This design was run with a modified .lib file in place of the original IHP SG13G2 PDK's. Gate delays, capacitances and power were changed (see the excerpt below), so these are not the results of the original IHP SG13G2. The PDK's .lef, .gds and wire RC files are unchanged.

### src/rtl/tetris_board_renderer.sv
// Tetris playfield renderer: 10x20 board of 3-bit colour cells, drawn with a white frame, 2-cycle latency.
// Optional build macro TETRIS_GRID_LINES_EN draws dark grey cell grid lines over the playfield.
module tetris_board_renderer #(
    parameter int BOARD_X0  = 240,
    parameter int BOARD_Y0  = 80,
    parameter int CELL_LOG2 = 4
) (
    input  logic       pixclk,
    input  logic       rst,
    input  logic [9:0] x_i,
    input  logic [9:0] y_i,
    input  logic       de_i,
    input  logic       hsync_i,
    input  logic       vsync_i,
    input  logic       wr_en,
    input  logic [7:0] wr_addr,
    input  logic [2:0] wr_data,
    output logic [7:0] red_o,
    output logic [7:0] green_o,
    output logic [7:0] blue_o,
    output logic       de_o,
    output logic       hsync_o,
    output logic       vsync_o,
    output logic       busy,
    output logic       frame_start
);
    localparam int          CELLS = 200;
    localparam logic [10:0] X_LO  = 11'(BOARD_X0);
    localparam logic [10:0] X_HI  = 11'(BOARD_X0 + (10 << CELL_LOG2));
    localparam logic [10:0] Y_LO  = 11'(BOARD_Y0);
    localparam logic [10:0] Y_HI  = 11'(BOARD_Y0 + (20 << CELL_LOG2));

    function automatic logic [23:0] palette(input logic [2:0] c);
        case (c)
            3'd0:    palette = 24'h000000;
            3'd1:    palette = 24'h00FFFF;
            3'd2:    palette = 24'hFFFF00;
            3'd3:    palette = 24'hA000F0;
            3'd4:    palette = 24'h00F000;
            3'd5:    palette = 24'hF00000;
            3'd6:    palette = 24'h0000F0;
            default: palette = 24'hF0A000;
        endcase
    endfunction

    // Post-reset board clear sweeps cells 0..199, one per cycle
    logic [7:0] clr_cnt_q, clr_cnt_d;
    logic       busy_q, busy_d;

    always_comb begin
        clr_cnt_d = clr_cnt_q;
        busy_d    = busy_q;
        if (busy_q) begin
            clr_cnt_d = clr_cnt_q + 8'd1;
            if (clr_cnt_q == 8'(CELLS - 1)) busy_d = 1'b0;
        end
    end

    always_ff @(posedge pixclk) begin
        if (rst) begin
            clr_cnt_q <= '0;
            busy_q    <= 1'b1;
        end else begin
            clr_cnt_q <= clr_cnt_d;
            busy_q    <= busy_d;
        end
    end

    assign busy = busy_q;

    // Stage 0: geometry decode of the incoming pixel
    logic [10:0] xe, ye, dx, dy;
    logic        in_x, in_y, ring_x, ring_y;
    logic        inside_d, border_d;
    logic [7:0]  rd_addr_d;

    assign xe       = {1'b0, x_i};
    assign ye       = {1'b0, y_i};
    assign dx       = xe - X_LO;
    assign dy       = ye - Y_LO;
    assign in_x     = (xe >= X_LO) && (xe < X_HI);
    assign in_y     = (ye >= Y_LO) && (ye < Y_HI);
    // +1 on the low side keeps the ring test valid when the board touches column/row 0
    assign ring_x   = (xe + 11'd1 >= X_LO) && (xe <= X_HI);
    assign ring_y   = (ye + 11'd1 >= Y_LO) && (ye <= Y_HI);
    assign inside_d = in_x && in_y;
    assign border_d = ring_x && ring_y && !inside_d;
    assign rd_addr_d = inside_d ? 8'((dy >> CELL_LOG2) * 11'd10 + (dx >> CELL_LOG2)) : 8'd0;

    // Board store: clear sweep has priority over game writes; read returns pre-write data
    logic [2:0] mem [CELLS];
    logic [2:0] rd_q;

    always_ff @(posedge pixclk) begin
        if (busy_q && !rst)
            mem[clr_cnt_q] <= 3'd0;
        else if (wr_en && !busy_q && (wr_addr < 8'(CELLS)))
            mem[wr_addr] <= wr_data;
        rd_q <= mem[rd_addr_d];
    end

    // Stage 1
    logic in_q, bd_q, bsy1_q, de1_q, hs1_q, vs1_q;
    logic grid1;

    always_ff @(posedge pixclk) begin
        if (rst) begin
            in_q   <= 1'b0;
            bd_q   <= 1'b0;
            bsy1_q <= 1'b0;
            de1_q  <= 1'b0;
            hs1_q  <= 1'b0;
            vs1_q  <= 1'b0;
        end else begin
            in_q   <= inside_d;
            bd_q   <= border_d;
            bsy1_q <= busy_q;
            de1_q  <= de_i;
            hs1_q  <= hsync_i;
            vs1_q  <= vsync_i;
        end
    end

`ifdef TETRIS_GRID_LINES_EN
    logic grid_q, grid_d;
    assign grid_d = (dx[CELL_LOG2-1:0] == '0) || (dy[CELL_LOG2-1:0] == '0);
    always_ff @(posedge pixclk) begin
        if (rst) grid_q <= 1'b0;
        else     grid_q <= grid_d;
    end
    assign grid1 = grid_q;
`else
    assign grid1 = 1'b0;
`endif

    // Stage 2: colour select
    logic [23:0] rgb_q, rgb_d;
    logic        de_q, hs_q, vs_q, fs_q, fs_d;

    always_comb begin
        rgb_d = 24'h000000;
        if (de1_q) begin
            if (in_q) begin
                if (grid1)       rgb_d = 24'h202020;
                else if (bsy1_q) rgb_d = palette(3'd0);
                else             rgb_d = palette(rd_q);
            end else if (bd_q) begin
                rgb_d = 24'hFFFFFF;
            end
        end
    end

    assign fs_d = vs1_q && !vs_q;

    always_ff @(posedge pixclk) begin
        if (rst) begin
            rgb_q <= '0;
            de_q  <= 1'b0;
            hs_q  <= 1'b0;
            vs_q  <= 1'b0;
            fs_q  <= 1'b0;
        end else begin
            rgb_q <= rgb_d;
            de_q  <= de1_q;
            hs_q  <= hs1_q;
            vs_q  <= vs1_q;
            fs_q  <= fs_d;
        end
    end

    assign red_o       = rgb_q[23:16];
    assign green_o     = rgb_q[15:8];
    assign blue_o      = rgb_q[7:0];
    assign de_o        = de_q;
    assign hsync_o     = hs_q;
    assign vsync_o     = vs_q;
    assign frame_start = fs_q;

endmodule

### config.mk
export PLATFORM = ihp-sg13g2
export DESIGN_NAME = tetris_board_renderer
export DESIGN_NICKNAME = d
export VERILOG_FILES = /design/src/rtl/tetris_board_renderer.sv
export SDC_FILE = /design/constraint.sdc
export NUM_CORES = 1
export LEC_CHECK = 0
export ABC_AREA = 1
export BUFFER_PORTS_ARGS = -buffer_cell sg13g2_buf_1
export CAP_MARGIN = 20
export CORE_UTILIZATION = 30
export CTS_BUF_LIST = sg13g2_buf_4
export DETAILED_ROUTE_END_ITERATION = 8
export GPL_TIMING_DRIVEN = 0
export LIB_FILES = /design/modified/sg13g2_stdcell_typ_1p20V_25C.lib
export PLACE_DENSITY = 0.54
export SYNTH_ARGS = -nofsm -noshare
export SYNTH_HDL_FRONTEND = slang
export SYNTH_SLANG_ARGS = --single-unit
### constraint.sdc
create_clock -name pixclk -period 1.7 [get_ports pixclk]
set_input_delay 0.255 -clock pixclk [delete_from_list [all_inputs] [get_ports pixclk]]
set_output_delay 0.255 -clock pixclk [all_outputs]
set_load 0.005 [all_outputs]
### ihp-sg13g2_excerpts/config.mk
# From ihp-sg13g2/config.mk (excerpt)
# A value set with ?= is a default, which the design's own settings replace.
export DONT_USE_CELLS += \
sg13g2_lgcp_1 \
sg13g2_sighold \
sg13g2_slgcp_1 \
sg13g2_dfrbp_2
export IO_PLACER_V ?= Metal2
export IO_PLACER_H ?= Metal3
export MIN_ROUTING_LAYER    ?= Metal2
export MAX_ROUTING_LAYER    ?= Metal5
### ihp-sg13g2_excerpts/tech.lef
# From ihp-sg13g2/lef/sg13g2_tech.lef (excerpt)
LAYER Metal1
  TYPE ROUTING ;
  DIRECTION HORIZONTAL ;
  PITCH 0.42 ;
  WIDTH 0.16 ;
END Metal1
LAYER Metal2
  TYPE ROUTING ;
  DIRECTION VERTICAL ;
  PITCH 0.48 ;
  WIDTH 0.20 ;
END Metal2
LAYER Metal3
  TYPE ROUTING ;
  DIRECTION HORIZONTAL ;
  PITCH 0.42 ;
  WIDTH 0.20 ;
END Metal3
LAYER Metal4
  TYPE ROUTING ;
  DIRECTION VERTICAL ;
  PITCH 0.48 ;
  WIDTH 0.20 ;
END Metal4
LAYER Metal5
  TYPE ROUTING ;
  DIRECTION HORIZONTAL ;
  PITCH 0.42 ;
  WIDTH 0.20 ;
END Metal5
# From ihp-sg13g2/lef/sg13g2_stdcell.lef (excerpt)
SITE CoreSite
  CLASS CORE ;
  SIZE 0.48 BY 3.78 ;
END CoreSite
### ihp-sg13g2_excerpts/setRC.tcl
# From ihp-sg13g2/setRC.tcl (excerpt)
# Resistance in kohm and capacitance in pF, per um of wire. Final timing uses extracted values instead.
set_layer_rc -layer Metal2 -resistance 2.53519E-03 -capacitance 1.69121E-04
set_layer_rc -layer Metal3 -resistance 1.54329E-03 -capacitance 1.82832E-04
set_layer_rc -layer Metal4 -resistance 6.31424E-04 -capacitance 1.66454E-04
set_layer_rc -layer Metal5 -resistance 6.84051E-04 -capacitance 8.57431E-05
set_wire_rc -signal -resistance 2.07259E-03 -capacitance 1.73072E-04
set_wire_rc -clock -resistance 2.48603E-03 -capacitance 1.44812E-04
### ihp-sg13g2_excerpts/modified/cells.lib
/* modified .lib: these are not the original PDK's values */
/* Excerpt of the modified library that the flow read. It holds, for a selection of cell families,
   the type with the most total area after synthesis of the first run. It also covers part of the
   worst setup path after layout of the first run. Delay tables are given for some arcs of that
   path, cut to the rows and columns near its slews and loads. Further tables are examples, with
   their first few index points only. Everything else is left out. */
/* /design/modified/sg13g2_stdcell_typ_1p20V_25C.lib (modified) */
library (sg13g2_stdcell_typ_1p20V_25C) {
  delay_model : table_lookup;
  capacitive_load_unit (1,pf);
  leakage_power_unit : "1pW";
  time_unit : "1ns";
  voltage_unit : "1V";
  nom_voltage : 1.2;
  power_lut_template (POWER_7x7ds1) {
    variable_1 : input_transition_time;
    variable_2 : total_output_net_capacitance;
  }
  lu_table_template (TIMING_DELAY_7x7ds1) {
    variable_1 : input_net_transition;
    variable_2 : total_output_net_capacitance;
  }
  power_lut_template (passive_POWER_7x1ds1) {
    variable_1 : input_transition_time;
  }
  cell (sg13g2_a21oi_1) {
    area : 9.072;
    cell_leakage_power : 93.8711;
    pin (Y) {
      direction : "output";
      function : "!((A1*A2)+B1)";
      timing () {
        related_pin : "A1";
        timing_sense : negative_unate;
        timing_type : combinational;
        cell_rise (TIMING_DELAY_7x7ds1) {
          index_1 ("0.0186, 0.0966, 0.174");
          index_2 ("0.001, 0.0234, 0.039");
          values ( \
            "0.032368, 0.123305, 0.185428", \
            "0.050127, 0.145702, 0.208117", \
            "0.0598483, 0.164532, 0.227741" \
          );
        }
      }
    }
    pin (A1) {
      direction : "input";
      capacitance : 0.00343587;
    }
    pin (A2) {
      direction : "input";
      capacitance : 0.00347642;
    }
    pin (B1) {
      direction : "input";
      capacitance : 0.00328125;
    }
  }
  cell (sg13g2_and2_1) {
    area : 9.072;
    cell_leakage_power : 144.491;
    pin (X) {
      direction : "output";
      function : "(A*B)";
      timing () {
        related_pin : "A";
        timing_sense : positive_unate;
        timing_type : combinational;
        cell_rise (TIMING_DELAY_7x7ds1) {
          index_1 ("0.0186, 0.0966");
          index_2 ("0.001, 0.0234, 0.039");
          values ( \
            "0.0563529, 0.11482, 0.151967", \
            "0.0837141, 0.143008, 0.180091" \
          );
        }
      }
    }
    pin (A) {
      direction : "input";
      capacitance : 0.00241543;
    }
    pin (B) {
      direction : "input";
      capacitance : 0.00240931;
    }
  }
  cell (sg13g2_buf_1) {
    area : 7.2576;
    cell_leakage_power : 124.658;
    pin (X) {
      direction : "output";
      function : "A";
    }
    pin (A) {
      direction : "input";
      capacitance : 0.00248973;
    }
  }
  cell (sg13g2_buf_2) {
    area : 9.072;
    pin (X) {
      direction : "output";
      function : "A";
      timing () {
        related_pin : "A";
        timing_sense : positive_unate;
        timing_type : combinational;
        cell_rise (TIMING_DELAY_7x7ds1) {
          index_1 ("0.0186, 0.0966");
          index_2 ("0.001, 0.0468");
          values ( \
            "0.0370051, 0.0832933", \
            "0.0617155, 0.108717" \
          );
        }
      }
    }
    pin (A) {
      direction : "input";
      capacitance : 0.00288119;
    }
  }
  cell (sg13g2_dfrbpq_1) {
    area : 48.9888;
    cell_leakage_power : 479.885;
    pin (Q) {
      direction : "output";
      function : "IQ";
      timing () {
        related_pin : "CLK";
        timing_sense : non_unate;
        timing_type : rising_edge;
        cell_rise (TIMING_DELAY_7x7ds1) {
          index_1 ("0.0186, 0.0966, 0.174");
          index_2 ("0.001, 0.0234");
          values ( \
            "0.126613, 0.17946", \
            "0.157045, 0.210359", \
            "0.177837, 0.231053" \
          );
        }
      }
    }
    pin (CLK) {
      direction : "input";
      capacitance : 0.00285277;
      internal_power () {
        rise_power (passive_POWER_7x1ds1) {
          index_1 ("0.0186, 0.0966");
          values ( \
            "0.0123724, 0.0119398" \
          );
        }
      }
    }
    pin (D) {
      direction : "input";
      capacitance : 0.00146221;
    }
    pin (RESET_B) {
      direction : "input";
      capacitance : 0.00523926;
    }
    ff (IQ,IQN) {
      clear : "RESET_B'";
      clocked_on : "CLK";
      next_state : "D";
    }
  }
  cell (sg13g2_inv_1) {
    area : 5.4432;
    cell_leakage_power : 60.4831;
    pin (Y) {
      direction : "output";
      function : "!(A)";
    }
    pin (A) {
      direction : "input";
      capacitance : 0.00326889;
    }
  }
  cell (sg13g2_inv_4) {
    area : 10.8864;
    pin (Y) {
      direction : "output";
      function : "!(A)";
      timing () {
        related_pin : "A";
        timing_sense : negative_unate;
        timing_type : combinational;
        cell_rise (TIMING_DELAY_7x7ds1) {
          index_1 ("0.0186, 0.0966");
          index_2 ("0.001, 0.0936");
          values ( \
            "0.0145377, 0.0734364", \
            "0.0270274, 0.110337" \
          );
        }
      }
    }
    pin (A) {
      direction : "input";
      capacitance : 0.0127921;
    }
  }
  cell (sg13g2_nand2_1) {
    area : 7.2576;
    cell_leakage_power : 86.1203;
    pin (Y) {
      direction : "output";
      function : "!(A*B)";
      internal_power () {
        related_pin : "B";
        rise_power (POWER_7x7ds1) {
          index_1 ("0.0186, 0.0966");
          index_2 ("0.001, 0.0234, 0.039");
          values ( \
            "0.00145779, 0.00156805, 0.00154961", \
            "0.00134379, 0.00146632, 0.0014702" \
          );
        }
      }
    }
    pin (A) {
      direction : "input";
      capacitance : 0.0031168;
    }
    pin (B) {
      direction : "input";
      capacitance : 0.00321637;
    }
  }
  cell (sg13g2_nand3_1) {
    area : 9.072;
    pin (Y) {
      direction : "output";
      function : "!(A*B*C)";
      timing () {
        related_pin : "A";
        timing_sense : negative_unate;
        timing_type : combinational;
        cell_rise (TIMING_DELAY_7x7ds1) {
          index_1 ("0.0186, 0.0966");
          index_2 ("0.001, 0.0234");
          values ( \
            "0.0184454, 0.0643588", \
            "0.0354918, 0.095305" \
          );
        }
      }
    }
    pin (A) {
      direction : "input";
      capacitance : 0.00311015;
    }
    pin (B) {
      direction : "input";
      capacitance : 0.00325025;
    }
    pin (C) {
      direction : "input";
      capacitance : 0.0032175;
    }
  }
  cell (sg13g2_nor2_1) {
    area : 7.2576;
    cell_leakage_power : 55.5587;
    pin (Y) {
      direction : "output";
      function : "!(A+B)";
    }
    pin (A) {
      direction : "input";
      capacitance : 0.00316231;
    }
    pin (B) {
      direction : "input";
      capacitance : 0.00303582;
    }
  }
  cell (sg13g2_nor2_2) {
    area : 10.8864;
    pin (Y) {
      direction : "output";
      function : "!(A+B)";
      timing () {
        related_pin : "A";
        timing_sense : negative_unate;
        timing_type : combinational;
        cell_rise (TIMING_DELAY_7x7ds1) {
          index_1 ("0.0186, 0.0966");
          index_2 ("0.001, 0.0234");
          values ( \
            "0.0464856, 0.12532", \
            "0.0740192, 0.16154" \
          );
        }
      }
    }
    pin (A) {
      direction : "input";
      capacitance : 0.00603545;
    }
    pin (B) {
      direction : "input";
      capacitance : 0.00582849;
    }
  }
  cell (sg13g2_o21ai_1) {
    area : 9.072;
    cell_leakage_power : 72.1848;
    pin (Y) {
      direction : "output";
      function : "!((A1+A2)*B1)";
      timing () {
        related_pin : "A2";
        timing_sense : negative_unate;
        timing_type : combinational;
        cell_rise (TIMING_DELAY_7x7ds1) {
          index_1 ("0.0186, 0.0966, 0.174");
          index_2 ("0.001, 0.0234");
          values ( \
            "0.0391841, 0.144964", \
            "0.0588913, 0.168835", \
            "0.0727231, 0.192153" \
          );
        }
      }
      internal_power () {
        related_pin : "B1";
        rise_power (POWER_7x7ds1) {
          index_1 ("0.0186, 0.0966");
          index_2 ("0.001, 0.0234");
          values ( \
            "0.00101842, 0.00132726", \
            "0.000926194, 0.00118532" \
          );
        }
      }
    }
    pin (A1) {
      direction : "input";
      capacitance : 0.00350641;
    }
    pin (A2) {
      direction : "input";
      capacitance : 0.00347422;
    }
    pin (B1) {
      direction : "input";
      capacitance : 0.00333802;
    }
  }
  cell (sg13g2_or3_1) {
    area : 12.7008;
    cell_leakage_power : 85.3461;
    pin (X) {
      direction : "output";
      function : "(A+B+C)";
      timing () {
        related_pin : "A";
        timing_sense : positive_unate;
        timing_type : combinational;
        cell_rise (TIMING_DELAY_7x7ds1) {
          index_1 ("0.0186, 0.0966, 0.174");
          index_2 ("0.001, 0.0234, 0.039");
          values ( \
            "0.0419617, 0.0859281, 0.11434", \
            "0.0685373, 0.11276, 0.141146", \
            "0.0866053, 0.131538, 0.159899" \
          );
        }
      }
    }
    pin (A) {
      direction : "input";
      capacitance : 0.00332061;
    }
    pin (B) {
      direction : "input";
      capacitance : 0.00323537;
    }
    pin (C) {
      direction : "input";
      capacitance : 0.00307594;
    }
  }
  cell (sg13g2_tiehi) {
    area : 7.2576;
    cell_leakage_power : 42.9689;
    pin (L_HI) {
      direction : "output";
      function : "1";
    }
  }
  cell (sg13g2_xnor2_1) {
    area : 14.5152;
    cell_leakage_power : 222.034;
    pin (Y) {
      direction : "output";
      function : "!(A^B)";
      timing () {
        related_pin : "A";
        timing_sense : non_unate;
        timing_type : combinational;
        cell_rise (TIMING_DELAY_7x7ds1) {
          index_1 ("0.0186, 0.0966");
          index_2 ("0.001, 0.0234");
          values ( \
            "0.0364454, 0.124898", \
            "0.0548983, 0.146451" \
          );
        }
      }
    }
    pin (A) {
      direction : "input";
      capacitance : 0.00685858;
    }
    pin (B) {
      direction : "input";
      capacitance : 0.00620774;
    }
  }
}
The following results are with the modified .lib, not the original.
Use of the excerpt's cells after synthesis of the first run

Cells by type:

| cell                          | count | area (um^2) |
|---|---|---|
| dfrbpq_1                      | 630   | 30862.9 |
| nand2_1                       | 977   | 7090.7 |
| o21ai_1                       | 728   | 6604.4 |
| nand3_1                       | 472   | 4282.0 |
| inv_1                         | 214   | 1164.8 |
| a21oi_1                       | 118   | 1070.5 |
| buf_1                         | 126   | 914.5 |
| buf_2                         | 94    | 852.8 |
| nor2_1                        | 28    | 203.2 |
| xnor2_1                       | 10    | 145.2 |
| nor2_2                        | 10    | 108.9 |
| inv_4                         | 6     | 65.3 |
| and2_1                        | 6     | 54.4 |
| or3_1                         | 1     | 12.7 |
| tiehi                         | 1     | 7.3 |
| types not in the excerpt (15) | 499   | 5347.0 |
| total                         | 3920  | 58786.6 |

Slew, load and delay along the final worst setup path of the first run

Extracted parasitics: loads include the wires, and delays are computed at the effective capacitance, not at the whole load.

Kind: input -> register
Input arrival: 0.2550 ns

Arc by arc:

| cell    | pins    | edge in and out | input wire delay (ns) | slew at the input (ns) | fanout | load (pF) | arc delay (ns) |
|---|---|---|---|---|---|---|---|
| buf_4   | A -> X  | fall -> fall    | 0.0001                | 0.0001                 | 4      | 0.0352    | 0.0506 |
| inv_4   | A -> Y  | fall -> rise    | 0.0007                | 0.0263                 | 2      | 0.0424    | 0.0424 |
| buf_8   | A -> X  | rise -> rise    | 0.0001                | 0.0437                 | 8      | 0.0912    | 0.0668 |
| nand2_2 | B -> Y  | rise -> fall    | 0.0001                | 0.0381                 | 3      | 0.0139    | 0.0492 |
| o21ai_1 | A2 -> Y | fall -> rise    | 0.0001                | 0.0398                 | 2      | 0.0070    | 0.0732 |
| nand2_1 | B -> Y  | rise -> fall    | 0.0000                | 0.0694                 | 1      | 0.0082    | 0.0600 |
| nor2_2  | A -> Y  | fall -> rise    | 0.0001                | 0.0436                 | 1      | 0.0044    | 0.0677 |
| buf_2   | A -> X  | rise -> rise    | 0.0000                | 0.0463                 | 5      | 0.0266    | 0.0715 |
| nand3_1 | A -> Y  | rise -> fall    | 0.0005                | 0.0423                 | 1      | 0.0034    | 0.0482 |
| buf_1   | A -> X  | fall -> fall    | 0.0000                | 0.0403                 | 2      | 0.0203    | 0.0721 |
| buf_4   | A -> X  | fall -> fall    | 0.0004                | 0.0470                 | 3      | 0.0345    | 0.0652 |
| buf_4   | A -> X  | fall -> fall    | 0.0003                | 0.0267                 | 8      | 0.0840    | 0.0805 |
| buf_4   | A -> X  | fall -> fall    | 0.0025                | 0.0524                 | 3      | 0.0742    | 0.0824 |
| buf_4   | A -> X  | fall -> fall    | 0.0001                | 0.0482                 | 8      | 0.1026    | 0.0922 |
| buf_1   | A -> X  | fall -> fall    | 0.0066                | 0.0608                 | 3      | 0.0630    | 0.1393 |
| buf_2   | A -> X  | fall -> fall    | 0.0010                | 0.1314                 | 8      | 0.0933    | 0.1463 |
| nand3_1 | B -> Y  | fall -> rise    | 0.0016                | 0.0993                 | 1      | 0.0045    | 0.0506 |
| nand3_1 | B -> Y  | rise -> fall    | 0.0000                | 0.0361                 | 1      | 0.0112    | 0.0877 |
| nand3_1 | A -> Y  | fall -> rise    | 0.0002                | 0.0877                 | 1      | 0.0081    | 0.0520 |
| nand3_1 | A -> Y  | rise -> fall    | 0.0001                | 0.0433                 | 1      | 0.0160    | 0.1047 |
| nand3_1 | B -> Y  | fall -> rise    | 0.0004                | 0.1094                 | 1      | 0.0054    | 0.0544 |
| nand3_1 | B -> Y  | rise -> fall    | 0.0000                | 0.0394                 | 1      | 0.0066    | 0.0682 |
| nand2_2 | B -> Y  | fall -> rise    | 0.0000                | 0.0566                 | 1      | 0.0242    | 0.0532 |

Arrival time: 1.9494 ns
Required time: 1.9576 ns
Slack: 0.0082 ns

The following results are with the modified .lib, not the original.
==> results of run 1 <==
==> worst max-delay path: stages <==
cell and delay (ps):
buf_4 50, inv_4 40, buf_8 70, nand2_2 50
o21ai_1 70, nand2_1 60, nor2_2 70, buf_2 70
nand3_1 50, buf_1 70, buf_4 70, buf_4 80
buf_4 80, buf_4 90, buf_1 140, buf_2 150
nand3_1 50, nand3_1 90, nand3_1 50, nand3_1 100
nand3_1 50, nand3_1 70, nand2_2 50
==> cells in the mapped netlist, drive strengths merged (4+ instances only) <==
library cell / number
buf: 289
and2: 6
nor2: 38
nand4: 76
nand3: 472
nand3b: 4
dfrbpq: 630
inv: 224
o21ai: 728
a21oi: 122
a21o: 4
nand2b: 281
xnor2: 10
nand2: 1024
==> report_power, final <==
group          internal [W]  switching (W)  total (W)
logic              0.000402        0.00147    0.00188
clock network       0.00186        0.00406    0.00593
registers            0.0225      0.0000142     0.0225
==> path summary, 6_finish.rpt <==
path / startpoint / depth (start not counted) / to / slack [ps]
setup / recovery: x_i[4] / 23 / rd_q[0] / 8
hold / removal: y_i[2] / 6 / bd_q / 150
setup reg to reg: busy / 16 / mem[81][1] / 50
hold reg to reg: hs1_q / 2 / hsync_o / 200
==> sequential cells by signal, indices dropped and copies added, names as in the netlist, 3 cells and up <==
name	cells
mem	600
rgb_q	8
rd_q	3
clr_cnt_q	8
==> metrics by stage <==
stage | setup slack (ps) | util, % | hold slack (ps) | cell area [um^2]
global placement | -329.6 | 32.91 | 196.2 | 63790
global route | -73.09 | 35.95 | 69.47 | 69680
detailed placement | -1311 | 33.81 | 197.2 | 65540
finish | 8.254 | 35.95 | 145.3 | 69680
floorplan | 329.3 | - | 192.3 | 63350
CTS | -23.98 | 35.50 | 7.009 | 68810
==> cell families (layout without fill, tap and decap cells) <==
kind of cell              count (synthesis)  in the layout  share of synthesized area (%)
xor gates and xnor gates                 13             13                         0.3210
and+or+nand+nor                        1909           1909                          26.82
buffers and inverters                   513           1028                          7.102
AOI/OAI and AO/OA                       854            854                          13.24
DFF                                     630            630                          52.50
other                                     1            630                        0.01235
==> what timing repair did <==
| action | 4_1_cts | 5_1_grt |
|---|---|---|
| endpoints found under the hold margin | 3 | 4 |
| pin swaps | 25 | 38 |
| setup endpoints to repair | 441 | 487 |
| gates resized for setup | 242 | 182 |
| setup buffers | 16 | 8 |
| hold buffers | 3 | 1 |
==> per-layer routing <==
metal | part of all wire (%) | vias to the layer above | routed length, um
Metal1 | - | 15110 | -
Metal2 | 44 | 15140 | 91350
Metal3 | 46 | 1553 | 95040
Metal4 | 8.8 | 90 | 18170
Metal5 | 0.80 | - | 1650
==> area by class of cell <==
cell class              count  area share [%]
multi-input cells        2776           34.79
clock inverters            57          0.4869
repair buffers            329           4.908
tie cells                 630           6.562
clock buffers             129           2.687
flip-flops and latches    630           44.29
plain buffers             289           4.445
inverters                 224           1.825
==> flow_summary_export.csv, run 1 <==
group,metric,value,unit
timing,setup_violations,0,
synthesis,synth_warnings,1,
final_layout,syn_to_final_growth,18.53,%
outcome,failed_checks,"fanout limit",
routing,drt_iter0_drc,2774,
timing,drv_fanout,1,
final_layout,drive_gt1_share,13.49,%
synthesis,synth.top_cell.area_share,52.50,%
routing,vias,31890,
worst_setup_path,critical_path_arrival,1950,ps
routing,drc,0,
timing,slew_headroom,85.09,%
worst_setup_path,cp-end-kind,"flop",
placement,dpl.cell_count,4850,
clock_network,cts-root-buf,"buf_4",
routing,drt_pass1_iterations,5,
synthesis,synthCells,3920,
power_and_ir_drop,power,0.03033,W
grt,grt_pass1_vias,29900,
floorplan,die_area,228200,um^2
routing,avgViaCountPerCell,6.298,
timing,period_share,99.51,%
job,drv_cap,0,
synthesis,ys_seq_area_share,52.50,%
final_layout,multi_input_area,24250,um^2
synthesis,ys.flop_type,"dfrbpq_1",
floorplan,rows,116,
final_layout,stdcell_count,5064,
grt,grtUsagemetal2,25.23,%
final_layout,final_common_cell,"nand2_1",
timing,fmax,0.5911,GHz
routing,drt-wirelength-per-cell,40.72,um
min_path,hold_path_class,"in -> reg",
routing,routed_wirelength,206200,um
timing,worstMarginPinSlew,373.9,ps
worst_setup_path,crit_required,1960,ps
floorplan,die_w,477.7,um
clock_network,cts_htree_levels,4,
grt,antenna_found_initial,2,
routing,ant_nets,0,
clock_network,cts_tree,"done",
synthesis,synth_area_leaders,"dfrbpq_1, nand2_1, o21ai_1",
clock_network,clockBufferDepth,3,
final_layout,final.fill_count,12730,
power_and_ir_drop,vdd_ir_drop_max,11.18,mV
grt,busiest_layer,"Metal2",
synthesis,synth_top_area_cell,"dfrbpq_1",
outcome,outcome,"finished with violations",
grt,grtUsagemetal3,19.35,%
clock_network,clock_latency,370,ps
final_layout,final_cell_mix,"nand2_1, o21ai_1, dfrbpq_1, tiehi, nand3_1",
placement,dp_hpwl,160600,um
placement,place_congestion,0.4747,
power_and_ir_drop,p_leak,6068,nW
synthesis,ys_ff_latch,630,
clock_network,clk_pin_slew,30,ps
floorplan,tap_cells,0,
timing,rsz0062_at_grt,"true",
power_and_ir_drop,p_per_area,435.2,nW/um^2
synthesis,synth_cell_type_count,30,
floorplan,start_util,30.33,%
synthesis,syn_avg_cell_area,15.00,um^2
grt,grt_pass1_wl,276300,um
worst_setup_path,critical_path_class,"in -> reg",
grt,grt_max_degree,17,
worst_setup_path,crit_fanout,8,
timing,finalHoldViolCount,0,
worst_setup_path,start_kind,"input port",
grt,grt_overflow,0,
grt,grtUsageTotal,11.42,%
final_layout,diodes,0,
floorplan,io_pins,66,
timing,drv_slew,0,
placement,port_buffers,61,
floorplan,dieHeight,477.7,um
clock_network,clkSinkCount,630,
final_layout,fin_nets,5045,
timing,finalClockSkew,29.67,ps
timing,fin_crit,1692,ps
final_layout,ff_latch_area,30860,um^2
floorplan,core,193800,um^2
timing,finalSetupTns,0,ps
grt,use_metal4,1.491,%
synthesis,netlist_area,58790,um^2
clock_network,cts_made_buffers,128,
Power figures use the tool's default switching activity.
==> inputs of run 2 (changes only) <==
--- a/config.mk
+++ b/config.mk
@@ -9,7 +9,7 @@
 export BUFFER_PORTS_ARGS = -buffer_cell sg13g2_buf_1
 export CAP_MARGIN = 20
 export CORE_UTILIZATION = 30
-export CTS_BUF_LIST = sg13g2_buf_4
+export CTS_BUF_LIST = sg13g2_buf_2
 export DETAILED_ROUTE_END_ITERATION = 8
 export GPL_TIMING_DRIVEN = 0
 export LIB_FILES = /design/modified/sg13g2_stdcell_typ_1p20V_25C.lib
The following results are with the modified .lib, not the original.
==> run 2 against run 1 <==
  * The flow finishes with violations (fanout limit, setup timing)
  * Hold slack lost 17 ps
  * Core utilization shrank 0.12 points
  * Global-route usage grew 0.058 points
  * Combinational power shrank 3%
  * Count of clock-buffer cells in the layout grew 154
  * Die area is the same
  * Sequential share of layout area grew 0.15 points
  * Setup slack lost 63 ps
  * Cell area shrank 0.34%
  * Via count grew 0.52%
  * Critical path depth is the same
  * Total power grew 1.1%
  * Critical path type unchanged
  * Highest routed layer unchanged
==> flow_summary_export.csv, run 2 (synthesized netlist as in run 1, its figures left out) <==
group,metric,value,unit
outcome,outcome,"finished with violations",
outcome,failed_checks,"fanout limit, setup timing",
job,drv_cap,0,
timing,finalSetupTns,-110.8,ps
floorplan,io_pins,66,
timing,slew_headroom,85.36,%
floorplan,die_w,477.7,um
grt,antenna_found_initial,2,
final_layout,multi_input_area,24180,um^2
grt,grt_pass1_wl,278000,um
clock_network,clockBufferDepth,4,
min_path,hold_path_class,"in -> reg",
timing,setup_violations,3,
clock_network,cts_made_buffers,199,
placement,port_buffers,61,
timing,fmax,0.5698,GHz
routing,vias,32060,
final_layout,fin_nets,5114,
final_layout,fin_area,69450,um^2
final_layout,largest_register_ffs,600,
final_layout,final.fill_count,12810,
final_layout,syn_to_final_growth,18.14,%
final_layout,final_cell_mix,"nand2_1, o21ai_1, dfrbpq_1, tiehi, nand3_1",
timing,rsz0062_at_grt,"true",
timing,drv_fanout,1,
timing,setup_ws,-55.06,ps
timing,finalHoldViolCount,0,
placement,place_congestion,0.4747,
timing,drv_slew,0,
worst_setup_path,crit_fanout,8,
timing,period_share,103.2,%
placement,place_area,65540,um^2
power_and_ir_drop,p_int,0.02490,W
routing,ant_nets,0,
routing,routed_wirelength,207100,um
clock_network,cts-root-buf,"buf_2",
timing,fin_crit,1755,ps
power_and_ir_drop,clockPowerShare,20.8,%
power_and_ir_drop,seq_power_share,73.3,%
floorplan,tap_cells,0,
grt,grt_max_degree,17,
floorplan,rows,116,
final_layout,drive_gt1_share,15.07,%
power_and_ir_drop,power,0.03067,W
final_layout,final_common_cell,"nand2_1",
final_layout,ff_latch_area,30860,um^2
placement,dpl.cell_count,4850,
grt,grt_pass1_vias,30280,
routing,drc,0,
grt,grt_overflow,0,
timing,finalClockSkew,42.21,ps
power_and_ir_drop,p_leak,6052,nW
routing,drt_iter0_drc,2846,
worst_setup_path,start_kind,"input port",
routing,drt-wirelength-per-cell,40.12,um
final_layout,top_register,"mem",
routing,metal2_length,90380,um
power_and_ir_drop,p_comb_share,6.0,%
power_and_ir_drop,vdd_ir_drop_max,15.52,mV
placement,dp_hpwl,160600,um
power_and_ir_drop,p_per_area,441.7,nW/um^2
routing,avgViaCountPerCell,6.209,
timing,worstMarginPinSlew,367.1,ps
floorplan,dieHeight,477.7,um
floorplan,die_area,228200,um^2
worst_setup_path,cp-end-kind,"flop",
floorplan,core,193800,um^2
grt,grtUsageTotal,11.48,%
final_layout,stdcell_count,5163,
worst_setup_path,crit_required,2070,ps
worst_setup_path,critical_path_arrival,2130,ps
routing,wl_metal3,95770,um
power_and_ir_drop,switching_power,0.005769,W
worst_setup_path,critical_path_class,"in -> reg",
floorplan,start_util,30.33,%
final_layout,reg.largest.list,"mem x600, clr_cnt_q x8, rgb_q x8",
routing,wl_metal4,19360,um
clock_network,cts_tree,"done",
clock_network,clock_latency,500,ps
routing,drt_pass1_iterations,5,
clock_network,cts_htree_levels,5,
final_layout,diodes,0,
power_and_ir_drop,switching_share,18.81,%
clock_network,clk_pin_slew,40,ps
clock_network,clkSinkCount,630,
-- run 2: changes by cell type in the layout (fill, tap and decap cells not counted), sizes merged --
cell	delta
buf	+148
inv	-53
dlygate4sd3	+4
-- run 2: metrics by stage --
stage | worst slack (ps) | utilization, % | hold WS, ps
floorplan | 329.3 | - | 192.3
global placement | -329.6 | 32.91 | 196.2
detailed placement | -1311 | 33.81 | 197.2
CTS | -19.68 | 35.57 | 61.65
global route | -44.58 | 35.83 | 1.957
finish | -55.06 | 35.83 | 128.6
-- run 2: layer usage --
metal / global-route usage (%) / share of wire [%] / up-vias
Metal3: 19.44 / 46 / 1493
Metal4: 1.827 / 9.3 / 84
Metal2: 25.04 / 44 / 15260
Metal1: - / - / 15220
Metal5: 0.1809 / 0.78 / -
-- run 2: layout make-up --
cell class / instances / area share [%]
tie: 630 / 6.584
sequential: 630 / 44.44
timing repair buffer: 328 / 4.366
clock buffer: 283 / 3.697
clock inverter: 4 / 0.04180
multi-input combinational: 2776 / 34.82
inverter: 224 / 1.829
buffer: 288 / 4.227
-- run 2: worst paths after layout --
kind	to	cells past startpoint	start	slack (ps)
max	rd_q[0]	23	x_i[4]	-60
min	vs1_q	4	vsync_i	130
max reg2reg	mem[100][0]	16	busy	100
min reg2reg	hsync_o	2	hs1_q	220
-- run 2: critical path, stage by stage --
cell     delay (ps)
buf_4            60
buf_4            80
buf_8            70
nand4_1          90
nand2_1          40
nand2_1          50
nor2_2           70
buf_2            70
buf_4            70
buf_4            90
buf_4            80
buf_1           220
buf_2           110
buf_1           160
nand4_1         160
nand3_1          60
nand3_1          60
nand3_1          40
nand3_1         100
nand3_1          50
nand3_1          60
nand3_1          40
nand2_2          60
-- run 2: power by group through the flow --
stage	Sequential [W]	Combinational [W]	Clock, W
detailed placement	0.0227	0.00171	0
global route	0.0225	0.00195	0.00697
CTS	0.0225	0.00175	0.00621
finish	0.0225	0.00183	0.00637
global placement	0.0227	0.00155	0
floorplan	0.0227	0.000902	0
-- run 2: what timing repair did --
action,4_1_cts,5_1_grt
hold buffers,7,1
setup endpoints to repair,441,475
endpoints found under the hold margin,12,1
pin swaps,12,8
resized for setup,184,116
setup buffers,13,6
==> inputs of run 3 (changes only) <==
--- a/config.mk
+++ b/config.mk
@@ -8,6 +8,7 @@
 export ABC_AREA = 1
 export BUFFER_PORTS_ARGS = -buffer_cell sg13g2_buf_1
 export CAP_MARGIN = 20
+export CORE_MARGIN = 20
 export CORE_UTILIZATION = 30
 export CTS_BUF_LIST = sg13g2_buf_2
 export DETAILED_ROUTE_END_ITERATION = 8
The following results are with the modified .lib, not the original.
==> run 3 against run 2 <==
  * The run still ends with fanout limit, setup timing unresolved
  * Via count increased by 0.86%
  * Register-to-register slack about the same
  * Cell count about the same
  * Die area increased by 2.1%
  * Hold slack got worse by 1.5 ps
  * Sequential power about the same
  * Total power increased by 0.30%
==> flow_summary_export.csv, run 3 (synthesized netlist as in run 1, its figures left out) <==
group,metric,value,unit
outcome,outcome,"finished with violations",
outcome,failed_checks,"fanout limit, setup timing",
placement,dpl.cell_count,4850,
final_layout,final_common_cell,"nand2_1",
timing,finalHoldViolCount,0,
timing,setup_violations,3,
grt,grt_max_degree,17,
floorplan,die_area,233000,um^2
clock_network,cts_tree,"done",
placement,place_area,65540,um^2
final_layout,drive_gt1_share,15.10,%
timing,worstMarginPinSlew,358.4,ps
worst_setup_path,r2r_start,"busy",
routing,ant_nets,0,
grt,grt_pass1_wl,279200,um
final_layout,top_register,"mem",
floorplan,tap_cells,0,
final_layout,reg.largest.list,"mem x600, clr_cnt_q x8, rgb_q x8",
min_path,hold_path_class,"in -> reg",
timing,period_share,105.6,%
clock_network,clock_latency,480,ps
routing,wl_metal4,19380,um
placement,port_buffers,61,
final_layout,largest_register_ffs,600,
placement,dp_hpwl,162100,um
grt,grt_pass1_vias,30460,
final_layout,fin_nets,5116,
min_path,hold_end,"hs1_q",
worst_setup_path,regToRegSetupSlack,110,ps
clock_network,clk_pin_slew,30,ps
job,drv_cap,0,
routing,routed_wirelength,208500,um
min_path,min_from,"hsync_i",
timing,fin_crit,1795,ps
timing,slew_headroom,85.71,%
final_layout,final_cell_mix,"nand2_1, o21ai_1, dfrbpq_1, tiehi, nand3_1",
routing,drt_pass1_iterations,5,
final_layout,stdcell_count,5167,
floorplan,start_util,30.33,%
worst_setup_path,r2r_cells,16,
timing,fmax,0.5570,GHz
clock_network,clockBufferDepth,4,
floorplan,die_w,482.7,um
floorplan,core,193800,um^2
routing,vias,32330,
routing,metal2_length,92130,um
worst_setup_path,max_stage_delay,170,ps
power_and_ir_drop,p_per_area,442.1,nW/um^2
worst_setup_path,cp-end-kind,"flop",
power_and_ir_drop,p_leak,6043,nW
routing,avgViaCountPerCell,6.258,
min_path,hold_depth,4,
timing,rsz0062_at_grt,"true",
floorplan,rows,116,
clock_network,cts-root-buf,"buf_2",
grt,grtUsageTotal,11.23,%
worst_setup_path,cp_slowest_cell,"nand3_1",
clock_network,clkSinkCount,630,
placement,place_congestion,0.4820,
worst_setup_path,start_kind,"input port",
grt,antenna_found_initial,1,
worst_setup_path,crit_required,2070,ps
final_layout,fin_area,69590,um^2
timing,drv_slew,0,
timing,setup_ws,-95.19,ps
worst_setup_path,critical_path_class,"in -> reg",
clock_network,cts_made_buffers,201,
routing,drc,0,
timing,drv_fanout,1,
power_and_ir_drop,vdd_ir_drop_max,18.26,mV
timing,finalClockSkew,26.51,ps
routing,drt_iter0_drc,2879,
worst_setup_path,critical_path_arrival,2170,ps
worst_setup_path,r2r_end,"mem[142][2]",
routing,drt-wirelength-per-cell,40.36,um
timing,finalSetupTns,-157.0,ps
grt,grt_overflow,0,
floorplan,dieHeight,482.7,um
clock_network,cts_htree_levels,5,
floorplan,io_pins,66,
final_layout,syn_to_final_growth,18.38,%
routing,wl_metal3,94980,um
timing,whs,127.1,ps
worst_setup_path,crit_fanout,8,
[run 3: area by class of cell]
type | count | area, um^2
multi-input combinational | 2776 | 24160
timing repair buffer | 327 | 3141
buffer | 289 | 2981
inverter | 224 | 1270
clock inverter | 13 | 94.35
sequential | 630 | 30860
fill | 12840 | 124300
antenna | 3 | 16.33
tie | 630 | 4572
clock buffer | 275 | 2495
[run 3: worst max-delay path by stage]
stage / startpoint / end / slack [ps] / depth (start not counted)
global route: busy / mem[86][0] / -20 / 16
global placement: y_i[4] / rd_q[0] / -470 / 19
floorplan: x_i[4] / rd_q[2] / 330 / 21
detailed placement: x_i[4] / rd_q[0] / -1280 / 25
finish: x_i[4] / rd_q[1] / -100 / 25
CTS: x_i[4] / rd_q[1] / -10 / 26
[run 3: per-layer routing]
| metal | up-vias | global-route usage, % | share of wire [%] |
|---|---|---|---|
| Metal5 | - | 0.2261 | 0.98 |
| Metal3 | 1699 | 18.82 | 46 |
| Metal2 | 15300 | 24.93 | 44 |
| Metal1 | 15220 | - | - |
| Metal4 | 122 | 1.613 | 9.3 |
[run 3: per-stage QoR]
step	total power (W)	setup slack [ps]	utilization [%]
after floorplan	0.02364	329.3	-
after global placement	0.02432	-465.5	32.91
after detailed placement	0.02447	-1284	33.81
after CTS	0.03051	-12.85	35.52
after global routing	0.03141	-19.89	35.90
final	0.03076	-95.19	35.90
[run 3: worst max-delay path, delay by kind of cell]
| kind | cells | cell delay [ps] |
|---|---|---|
| buffers and inverters | 11 | 960 |
| and+or+nand+nor | 14 | 920 |
[run 3: report_power, final]
| group | switching [W] | total [W] | internal [W] |
|---|---|---|---|
| Sequential | 0.0000135 | 0.0225 | 0.0225 |
| Clock | 0.00439 | 0.00643 | 0.00204 |
| Combinational | 0.00149 | 0.00186 | 0.000373 |
[run 3: repair_timing]
item | 4_1_cts | 5_1_grt
setup buffers | 7 | 11
pin swaps | 11 | 17
gates resized for setup | 176 | 152
cloned | 0 | 0
hold endpoints to repair | 11 | 0
hold buffers | 8 | 0
endpoints found under the setup margin | 418 | 472
